==> src/rtl/calc2_port_driver_if.sv <==
// Host-side and calc2-side signal bundle for calc2_port_driver.
// master = the driver itself, slave = the host plus calc2 port it talks to.
interface calc2_port_driver_if;
  logic        host_valid;
  logic        host_ready;
  logic [0:3]  host_cmd;
  logic [0:31] host_op1;
  logic [0:31] host_op2;

  logic [0:3]  req_cmd_out;
  logic [0:31] req_data_out;
  logic [0:1]  req_tag_out;

  logic [0:1]  out_resp_in;
  logic [0:31] out_data_in;
  logic [0:1]  out_tag_in;

  logic        rsp_valid;
  logic [0:1]  rsp_resp;
  logic [0:31] rsp_data;
  logic [0:1]  rsp_tag;

  logic        busy;
  logic        proto_err;
  logic        timeout_err;

  modport master (
    input  host_valid, host_cmd, host_op1, host_op2,
    input  out_resp_in, out_data_in, out_tag_in,
    output host_ready,
    output req_cmd_out, req_data_out, req_tag_out,
    output rsp_valid, rsp_resp, rsp_data, rsp_tag,
    output busy, proto_err, timeout_err
  );

  modport slave (
    output host_valid, host_cmd, host_op1, host_op2,
    output out_resp_in, out_data_in, out_tag_in,
    input  host_ready,
    input  req_cmd_out, req_data_out, req_tag_out,
    input  rsp_valid, rsp_resp, rsp_data, rsp_tag,
    input  busy, proto_err, timeout_err
  );
endinterface

==> src/rtl/calc2_port_driver.sv <==
// Per-port calc2 request driver: host FIFO, 2-bit tag allocation, CMD/DATA2 serialiser, response matcher.
// Optional per-tag response watchdog enabled by defining CALC2_DRV_TIMEOUT_EN.
module calc2_port_driver #(
  parameter int FIFO_DEPTH     = 4,
  parameter int TIMEOUT_CYCLES = 255
) (
  input  logic                 c_clk,
  input  logic                 reset,
  calc2_port_driver_if.master  bus
);

  localparam int AW = $clog2(FIFO_DEPTH);
  localparam int CW = AW + 1;

  localparam logic [1:0] ST_IDLE  = 2'd0;
  localparam logic [1:0] ST_CMD   = 2'd1;
  localparam logic [1:0] ST_DATA2 = 2'd2;

  logic [0:3]    fifo_cmd [FIFO_DEPTH];
  logic [0:31]   fifo_op1 [FIFO_DEPTH];
  logic [0:31]   fifo_op2 [FIFO_DEPTH];
  logic [AW-1:0] wr_ptr;
  logic [AW-1:0] rd_ptr;
  logic [CW-1:0] count;

  logic [1:0]    state;
  logic [1:0]    state_nxt;

  logic [3:0]    tag_busy;
  logic [3:0]    tag_set;
  logic [3:0]    tag_clr;
  logic [3:0]    rsp_clr;
  logic [3:0]    tmo_clr;
  logic [1:0]    alloc_tag;
  logic          tag_free;

  logic          push;
  logic          pop;
  logic          resp_hit;

  logic          vld_p1;
  logic [0:1]    resp_p1;
  logic [0:31]   data_p1;
  logic [0:1]    tag_p1;
  logic          proto_err_q;

  function automatic logic [1:0] lowest_free(input logic [3:0] v);
    if (!v[0])      lowest_free = 2'd0;
    else if (!v[1]) lowest_free = 2'd1;
    else if (!v[2]) lowest_free = 2'd2;
    else            lowest_free = 2'd3;
  endfunction

  // Ready is derived from the registered count only, so a DATA2 pop never frees a slot in the same cycle.
  assign bus.host_ready = (count != CW'(FIFO_DEPTH));
  assign push           = bus.host_valid && bus.host_ready && (bus.host_cmd != 4'h0);
  assign pop            = (state == ST_DATA2);

  assign alloc_tag = lowest_free(tag_busy);
  assign tag_free  = ~&tag_busy;
  assign resp_hit  = (bus.out_resp_in != 2'b00);

  always_ff @(posedge c_clk) begin
    if (push) begin
      fifo_cmd[wr_ptr] <= bus.host_cmd;
      fifo_op1[wr_ptr] <= bus.host_op1;
      fifo_op2[wr_ptr] <= bus.host_op2;
    end
  end

  always_ff @(posedge c_clk or negedge reset) begin
    if (!reset) begin
      wr_ptr <= '0;
      rd_ptr <= '0;
      count  <= '0;
    end else begin
      if (push) wr_ptr <= wr_ptr + 1'b1;
      if (pop)  rd_ptr <= rd_ptr + 1'b1;
      case ({push, pop})
        2'b10:   count <= count + 1'b1;
        2'b01:   count <= count - 1'b1;
        default: count <= count;
      endcase
    end
  end

  // An operation pushed this cycle counts as available, giving CMD on the very next cycle.
  always_comb begin
    state_nxt = ST_IDLE;
    case (state)
      ST_IDLE:  if (((count != '0) || push) && tag_free) state_nxt = ST_CMD;
      ST_CMD:   state_nxt = ST_DATA2;
      ST_DATA2: if (((count > CW'(1)) || push) && tag_free) state_nxt = ST_CMD;
      default:  state_nxt = ST_IDLE;
    endcase
  end

  always_ff @(posedge c_clk or negedge reset) begin
    if (!reset) state <= ST_IDLE;
    else        state <= state_nxt;
  end

  always_comb begin
    bus.req_cmd_out  = '0;
    bus.req_data_out = '0;
    bus.req_tag_out  = '0;
    case (state)
      ST_CMD: begin
        bus.req_cmd_out  = fifo_cmd[rd_ptr];
        bus.req_data_out = fifo_op1[rd_ptr];
        bus.req_tag_out  = alloc_tag;
      end
      ST_DATA2: bus.req_data_out = fifo_op2[rd_ptr];
      default: ;
    endcase
  end

  always_comb begin
    rsp_clr = '0;
    if (resp_hit) rsp_clr[bus.out_tag_in] = 1'b1;
  end

  assign tag_set = (state == ST_CMD) ? (4'b0001 << alloc_tag) : 4'b0000;
  assign tag_clr = rsp_clr | tmo_clr;

  // Clear before set: a tag freed this cycle is only visible to the allocator next cycle.
  always_ff @(posedge c_clk or negedge reset) begin
    if (!reset) tag_busy <= '0;
    else        tag_busy <= (tag_busy & ~tag_clr) | tag_set;
  end

`ifdef CALC2_DRV_TIMEOUT_EN
  localparam logic [8:0] TMO_LIM = 9'(TIMEOUT_CYCLES);

  logic [7:0] tmo_cnt [4];
  logic [3:0] tmo_exp;
  logic       tmo_pulse;

  // A response for the same tag in the expiry cycle wins over the watchdog.
  always_comb begin
    tmo_exp = '0;
    for (int i = 0; i < 4; i++) begin
      tmo_exp[i] = tag_busy[i] && (({1'b0, tmo_cnt[i]} + 9'd1) >= TMO_LIM) && !rsp_clr[i];
    end
  end

  always_ff @(posedge c_clk or negedge reset) begin
    if (!reset) begin
      for (int i = 0; i < 4; i++) tmo_cnt[i] <= '0;
      tmo_pulse <= 1'b0;
    end else begin
      for (int i = 0; i < 4; i++) begin
        if (tag_set[i])                    tmo_cnt[i] <= 8'd1;
        else if (tag_busy[i] && !tag_clr[i]) tmo_cnt[i] <= tmo_cnt[i] + 8'd1;
      end
      tmo_pulse <= |tmo_exp;
    end
  end

  assign tmo_clr         = tmo_exp;
  assign bus.timeout_err = tmo_pulse;
`else
  logic [7:0] tmo_unused;

  assign tmo_unused      = 8'(TIMEOUT_CYCLES);
  assign tmo_clr         = '0;
  assign bus.timeout_err = 1'b0;
`endif

  // Response stage: calc2 response registered one cycle before reaching the host.
  always_ff @(posedge c_clk or negedge reset) begin
    if (!reset) begin
      vld_p1      <= 1'b0;
      resp_p1     <= '0;
      data_p1     <= '0;
      tag_p1      <= '0;
      proto_err_q <= 1'b0;
    end else begin
      vld_p1 <= resp_hit;
      if (resp_hit) begin
        resp_p1 <= bus.out_resp_in;
        data_p1 <= bus.out_data_in;
        tag_p1  <= bus.out_tag_in;
        if (!tag_busy[bus.out_tag_in]) proto_err_q <= 1'b1;
      end
    end
  end

  assign bus.rsp_valid = vld_p1;
  assign bus.rsp_resp  = resp_p1;
  assign bus.rsp_data  = data_p1;
  assign bus.rsp_tag   = tag_p1;
  assign bus.busy      = |tag_busy;
  assign bus.proto_err = proto_err_q;

endmodule
==> src/flat_wrapper.sv <==
// flat-port wrapper written by rule: the top's interface ports become plain ports
module calc2_port_driver_flat 
#(
  parameter int FIFO_DEPTH     = 4,
  parameter int TIMEOUT_CYCLES = 255
)
  (c_clk, reset, bus_host_valid, bus_host_cmd, bus_host_op1, bus_host_op2, bus_out_resp_in, bus_out_data_in, bus_out_tag_in, bus_host_ready, bus_req_cmd_out, bus_req_data_out, bus_req_tag_out, bus_rsp_valid, bus_rsp_resp, bus_rsp_data, bus_rsp_tag, bus_busy, bus_proto_err, bus_timeout_err);
  calc2_port_driver_if bus_i ();
  input  logic c_clk;
  input  logic reset;
  input wire logic [$bits(bus_i.host_valid)-1:0] bus_host_valid;
  input wire logic [$bits(bus_i.host_cmd)-1:0] bus_host_cmd;
  input wire logic [$bits(bus_i.host_op1)-1:0] bus_host_op1;
  input wire logic [$bits(bus_i.host_op2)-1:0] bus_host_op2;
  input wire logic [$bits(bus_i.out_resp_in)-1:0] bus_out_resp_in;
  input wire logic [$bits(bus_i.out_data_in)-1:0] bus_out_data_in;
  input wire logic [$bits(bus_i.out_tag_in)-1:0] bus_out_tag_in;
  output wire logic [$bits(bus_i.host_ready)-1:0] bus_host_ready;
  output wire logic [$bits(bus_i.req_cmd_out)-1:0] bus_req_cmd_out;
  output wire logic [$bits(bus_i.req_data_out)-1:0] bus_req_data_out;
  output wire logic [$bits(bus_i.req_tag_out)-1:0] bus_req_tag_out;
  output wire logic [$bits(bus_i.rsp_valid)-1:0] bus_rsp_valid;
  output wire logic [$bits(bus_i.rsp_resp)-1:0] bus_rsp_resp;
  output wire logic [$bits(bus_i.rsp_data)-1:0] bus_rsp_data;
  output wire logic [$bits(bus_i.rsp_tag)-1:0] bus_rsp_tag;
  output wire logic [$bits(bus_i.busy)-1:0] bus_busy;
  output wire logic [$bits(bus_i.proto_err)-1:0] bus_proto_err;
  output wire logic [$bits(bus_i.timeout_err)-1:0] bus_timeout_err;
  assign bus_i.host_valid = bus_host_valid;
  assign bus_i.host_cmd = bus_host_cmd;
  assign bus_i.host_op1 = bus_host_op1;
  assign bus_i.host_op2 = bus_host_op2;
  assign bus_i.out_resp_in = bus_out_resp_in;
  assign bus_i.out_data_in = bus_out_data_in;
  assign bus_i.out_tag_in = bus_out_tag_in;
  assign bus_host_ready = bus_i.host_ready;
  assign bus_req_cmd_out = bus_i.req_cmd_out;
  assign bus_req_data_out = bus_i.req_data_out;
  assign bus_req_tag_out = bus_i.req_tag_out;
  assign bus_rsp_valid = bus_i.rsp_valid;
  assign bus_rsp_resp = bus_i.rsp_resp;
  assign bus_rsp_data = bus_i.rsp_data;
  assign bus_rsp_tag = bus_i.rsp_tag;
  assign bus_busy = bus_i.busy;
  assign bus_proto_err = bus_i.proto_err;
  assign bus_timeout_err = bus_i.timeout_err;
  calc2_port_driver #(.FIFO_DEPTH(FIFO_DEPTH), .TIMEOUT_CYCLES(TIMEOUT_CYCLES)) u_core (.c_clk(c_clk), .reset(reset), .bus(bus_i));
endmodule
==> config.mk <==
export PLATFORM = asap7
export DESIGN_NAME = calc2_port_driver_flat
export DESIGN_NICKNAME = d
export VERILOG_FILES = /design/src/rtl/calc2_port_driver_if.sv /design/src/rtl/calc2_port_driver.sv /design/src/flat_wrapper.sv
export SDC_FILE = /design/constraint.sdc
export NUM_CORES = 1
export LEC_CHECK = 0
export BUFFER_PORTS_ARGS = -buffer_cell BUFx2_ASAP7_75t_R
export CELL_PAD_IN_SITES_DETAIL_PLACEMENT = 2
export CELL_PAD_IN_SITES_GLOBAL_PLACEMENT = 2
export CORE_MARGIN = 1
export CORE_UTILIZATION = 36
export CORNER = TC
export CTS_BUF_LIST = BUFx4_ASAP7_75t_R
export DETAILED_ROUTE_END_ITERATION = 10
export PLACE_DENSITY_LB_ADDON = 0.1
export SKIP_LAST_GASP = 1
export SLEW_MARGIN = 20
export SYNTH_ARGS = -nofsm -noshare
export SYNTH_HDL_FRONTEND = slang
export SYNTH_SLANG_ARGS = --single-unit
==> constraint.sdc <==
# times in ps, capacitances in fF
create_clock -name c_clk -period 336 [get_ports c_clk]
set_input_delay 84 -clock c_clk [delete_from_list [all_inputs] [get_ports c_clk]]
set_output_delay 84 -clock c_clk [all_outputs]
set_load 10 [all_outputs]
### Word level (Yosys, flattened, before mapping)

Memory sizes are Yosys's and may differ from the RTL's.
Cells that the tools add are included.

| storage, ports and cells | value |
|---|---|
| flip-flop bits (word level) | 51 |
| memory bits (writable) | 272 |
| output and inout bits | 79 |
| logic and storage cells | 64 |
| memories kept | 3 |

Memories:

| name | depth | width | rd ports | clocked after memory_dff | write ports | RTL line | source |
|---|---|---|---|---|---|---|---|
| u_core.fifo_op1 | 4 | 32 | 1 | 0 | 1 | calc2_port_driver.sv:20 | `logic [0:31] fifo_op1 [FIFO_DEPTH];` |
| u_core.fifo_op2 | 4 | 32 | 1 | 0 | 1 | calc2_port_driver.sv:21 | `logic [0:31] fifo_op2 [FIFO_DEPTH];` |
| u_core.fifo_cmd | 4 | 4 | 1 | 0 | 1 | calc2_port_driver.sv:19 | `logic [0:3] fifo_cmd [FIFO_DEPTH];` |

| operators by class | value |
|---|---|
| $add $sub $neg | 4 |
| $lt $le $gt $ge | 3 |
| eq/ne operators | 5 |
| shift operators | 1 |
| muxes and demuxes | 18 |
| bitwise gates (word level) | 4 |
| reduce and logical (&&, ||, !) cells | 16 |

Operators by type and width:

| cell | count |
|---|---|
| one-hot mux 32 bit (2 select lines) | 1 |
| 2-to-1 mux 4 bit | 3 |
| 2-to-1 mux 1 bit | 7 |
| 2-to-1 mux 2 bit | 3 |
| one-hot mux 2 bit (3 select lines) | 1 |
| one-hot mux 3 bit (2 select lines) | 1 |
| logical AND 1 bit | 5 |
| adder 2 x 1 -> 2 bit, second input constant | 2 |
| bitwise AND 4 bit | 1 |
| equality test 2 x 1 -> 1 bit, second input constant | 2 |
| equality test 2 bit, second input constant | 2 |
| NOT 4 bit | 1 |
| bitwise OR 4 bit | 1 |
| AND reduction 4 bit | 1 |
| nonzero test 2 bit | 2 |
| nonzero test 4 bit | 1 |
| OR reduction 4 bit | 1 |
| << shifter 1 x 2 -> 4 bit, first input constant | 1 |
| adder 3 x 1 -> 3 bit, second input constant | 1 |
| greater-than comparator 3 x 1 -> 1 bit, second input constant | 1 |
| less-than comparator 2 x 3 -> 1 bit, second input constant | 1 |
| inequality test 3 bit, second input constant | 1 |
| nonzero test 3 bit | 1 |
| subtractor 3 x 1 -> 3 bit, second input constant | 1 |
| 8 further kinds | 9 |

### Logic depth before layout (Yosys ltp)

| logic depth | value |
|---|---|
| depth after elaboration | 8 |
| mapped depth | 7 |
| depth with buffers taken out | 5 |

### Worst setup path after synthesis

No wires, ideal clock.

| timing | value |
|---|---|
| path kind | flip-flop to output port |
| start point | reg u_core.rd_ptr[0] |
| end point | out bus_req_data_out[11] |
| arrival time | 273.8 ps |
| required time | 252.0 ps |
| slack | -21.8 ps |
| stages on the path, launching flop included | 8 |
| buffers on the path | 3 |
| path through | DFFASRHQNx1 > BUFx2 > BUFx2 > BUFx2 > NOR2x1 > AO21x1 > AO21x1 > AO222x2 |

| on the way | value |
|---|---|
| word-level cells in the longest chain between the ends | 2 |
| elaborated cells between the ends (all ways) | 3 |
| those cells by class | mux (1); memory (2) |

Ends and longest elaborated chain:

| what | RTL line | source |
|---|---|---|
| from (decl) | calc2_port_driver.sv:23 | `logic [AW-1:0] rd_ptr;` |
| from (signal assigned) | calc2_port_driver.sv:78 | `if (pop) rd_ptr <= rd_ptr + 1'b1;` |
| memory (4 x 32 bit) (on tied branches) | -- |  |
| one-hot mux 32 bit (2 select lines) (*) | calc2_port_driver.sv:107 | `case (state)` |
| to (decl) | flat_wrapper.sv:20 | `output wire logic [$bits(bus_i.req_data_out)-1:0] bus_req_data_out;` |

Every way passes the cells marked *; elsewhere a longest branch is shown, timed or not.

### Worst setup path in the final report

| timing | value |
|---|---|
| start point | reg u_core.rd_ptr[0] |
| end point | out bus_req_data_out[27] |

The elaborated chain is that of the path after synthesis.

==> out/metrics.yaml <==
status: "finished with violations"
violations: "setup timing"
drv_slew: 0
worst_slack_ps: -130
ys_ff_latch: 323
worstMarginPinSlew_ps: 182
syn_area_per_cell_um2: 0.133
gp_congestion: 0.547
grtUsagem3: 0.231
yosysWarnings: 1
hold_path.class: "primary input to register"
die_area_um2: 715
critPathMaxFanout: 10
insertion_delay_ps: 105
cts_max_level: 2
first_global_vias: 16500
clkTransAtPathRegs_ps: 18
final_cell_area_um2: 270
powerDensity_nw_per_um2: 27400
drc: 0
holdPathStages: 2
area_growth_syn_to_layout_pct: 22.6
grt_max_degree: 69
cts.sinks: 323
rsz0062_at_grt: "true"
peakVddDrop_mv: 7.68
drive_above_1_share: 0.364
drt-total-wl_um: 6530
yosysTopAreaCellShare: 0.360
root_buffer: "BUFx4"
boundaryPins: 186
cap_viol_max_count: 0
crit_type: "register to primary output"
dieHeight_um: 26.7
wl_per_cell_um: 2.86
fp.dieW_um: 26.7
port_buffers: 184
cts_buffers: 59
max_freq_ghz: 2.15
place_area_um2: 244
relSlewSlack: 0.432
cp-start-kind: "register"
m4_usage: 0.0247
grtUsagem2: 0.251
crit_required_ps: 252
yosysTopAreaCell: "DFFHQNx1"
crit_arrival_ps: 382
async_flop_share: 0.158
setup_viol: 39
p_leak_nw: 226
ys_types: 31
period_minus_slack_ps: 466
grt_pass1_wl_um: 9600
finalHoldViolCount: 0
first_pass_iters: 5
ys_seq_area_frac: 0.448
drt-initial-drc-count: 337
fin_nets: 2159
detailed_place_hpwl_um: 4220
synthesis.area_um2: 220
cts_tree: "built"
rows: 91
vias: 17100
num_antenna_cells: 0
synth_common_cells: "AO21x1, DFFHQNx1, AOI21x1, INVx1, BUFx2"
r2r_cells: 6
end_kind: "primary output"
synth_area_leaders: "DFFHQNx1, AO21x1, AOI21x1"
synthFlopType: "DFFHQNx1"
skew_ps: 7.11
grt_util_all_layers: 0.109
setup_tns_ps: -4561
synth_cells: 1659
ant_nets: 0
initial_core_util: 0.363
grt_overflow_total: 0
synth.most_common_cell: "AO21x1"
grt_busiest_layer: "M2"
core_area_um2: 606
fin_crit_sh: 1.39
viasPerCell: 7.49
cts.path.max_buffers: 3
==> per-stage QoR <==
step | hold slack, ps | instances | total power, mW | setup WS, ps | util
after global routing | -0.409 | 2281 | 7.65 | -149 | 0.445
final | 10.0 | 2281 | 7.39 | -130 | 0.445
after CTS | 0.307 | 2261 | 7.34 | -132 | 0.440
after detailed placement | 57.1 | 2052 | 6.08 | -28.5 | 0.402
after floorplan | 53.7 | 1709 | 5.36 | -1.07 | -
after global placement | 55.8 | 2052 | 6.05 | -26.0 | 0.402
==> cells in the final DEF (no fill, tap or decap), types with 16 or more instances in the layout <==
cell type and n:
OA21x2 28, AND2x2 56, TIEHIx1 51, AO21x1 363, OA211x2 79, BUFx4 98, BUFx2 242, AND3x1 55
DFFASRHQNx1 51, BUFx3 55, AO21x2 26, NAND2x1 82, BUFx12f 21, INVx1 157, OAI21x1 16, DFFHQNx1 272
BUFx6f 92, AOI21x1 235, NOR2x1 35
==> cell type report <==
| class | count | area (um^2) |
|---|---|---|
| Fill cell | 3793 | 336 |
| Multi-Input combinational cell | 1031 | 103 |
| Sequential cell | 323 | 98.6 |
| Timing Repair Buffer | 423 | 43.0 |
| Clock buffer | 96 | 9.80 |
| Inverter | 160 | 7.07 |
| Tap cell | 182 | 5.31 |
| Tie cell | 52 | 2.27 |
| Clock inverter | 12 | 0.700 |
| Timing Repair inverter | 2 | 0.131 |
==> state kept, by name, indices dropped and copies added, names as in the netlist <==
| register | count |
|---|---|
| u_core.bus.rsp_resp | 2 |
| u_core.count | 3 |
| u_core.wr_ptr | 2 |
| u_core.tag_busy | 4 |
| u_core.fifo_op1 | 128 |
| u_core.state | 2 |
| u_core.fifo_cmd | 16 |
| u_core.bus.rsp_valid | 1 |
| u_core.bus.rsp_data | 32 |
| u_core.rd_ptr | 2 |
| u_core.fifo_op2 | 128 |
| u_core.bus.proto_err | 1 |
| u_core.bus.rsp_tag | 2 |
==> worst paths after layout <==
| check | start | end | slack, ps |
|---|---|---|---|
| max in group asynchronous | reset | u_core.count[0] | 278 |
| worst max-delay path | u_core.rd_ptr[0] | bus_req_data_out[27] | -130 |
| worst min-delay path | bus_host_op1[28] | u_core.fifo_op1[1][28] | 10 |
| worst max register to register | u_core.count[1] | u_core.fifo_op2[3][20] | 47 |
| min in group asynchronous | reset | u_core.bus.rsp_data[5] | 11 |
| worst min register to register | u_core.bus.rsp_tag[1] | u_core.bus.rsp_tag[1] | 56 |
==> cells by family after synthesis <==
logic type	synth area share
buffers and inverters	0.0867
XOR/XNOR	0.00377
AO/OA/AOI/OAI	0.357
other	0.000397
AND/OR/NAND/NOR	0.104
flip-flops	0.448
==> critical path, stage by stage, from the launching register on <==
cell and delay, ps:
DFFASRHQNx1 61, BUFx6f 32, BUFx12f 28, NAND2x1 10
OA211x2 36, AO21x1 25, AO222x2 49, BUFx6f 27
==> metal layers <==
layer | vias up | wire [um]
M7 | - | 0
M6 | 0 | 0
M5 | 0 | 158
M4 | 199 | 396
M3 | 681 | 3300
M2 | 9784 | 2670
M1 | 6417 | -
==> power breakdown <==
group	total (mW)	switching, mW	internal, mW
Combinational	3.98	2.10	1.88
Clock	0.950	0.439	0.511
Sequential	2.45	0.385	2.07
==> repair_timing <==
item / CTS / global route
hold buffers: 88 / 10
gates cloned: 7 / 8
pin swaps: 2 / 12
hold endpoints to repair: 240 / 26
setup buffers: 6 / 2
gates resized for setup: 154 / 31
endpoints found under the setup margin: 40 / 40
(Power assumes the default switching activity.)
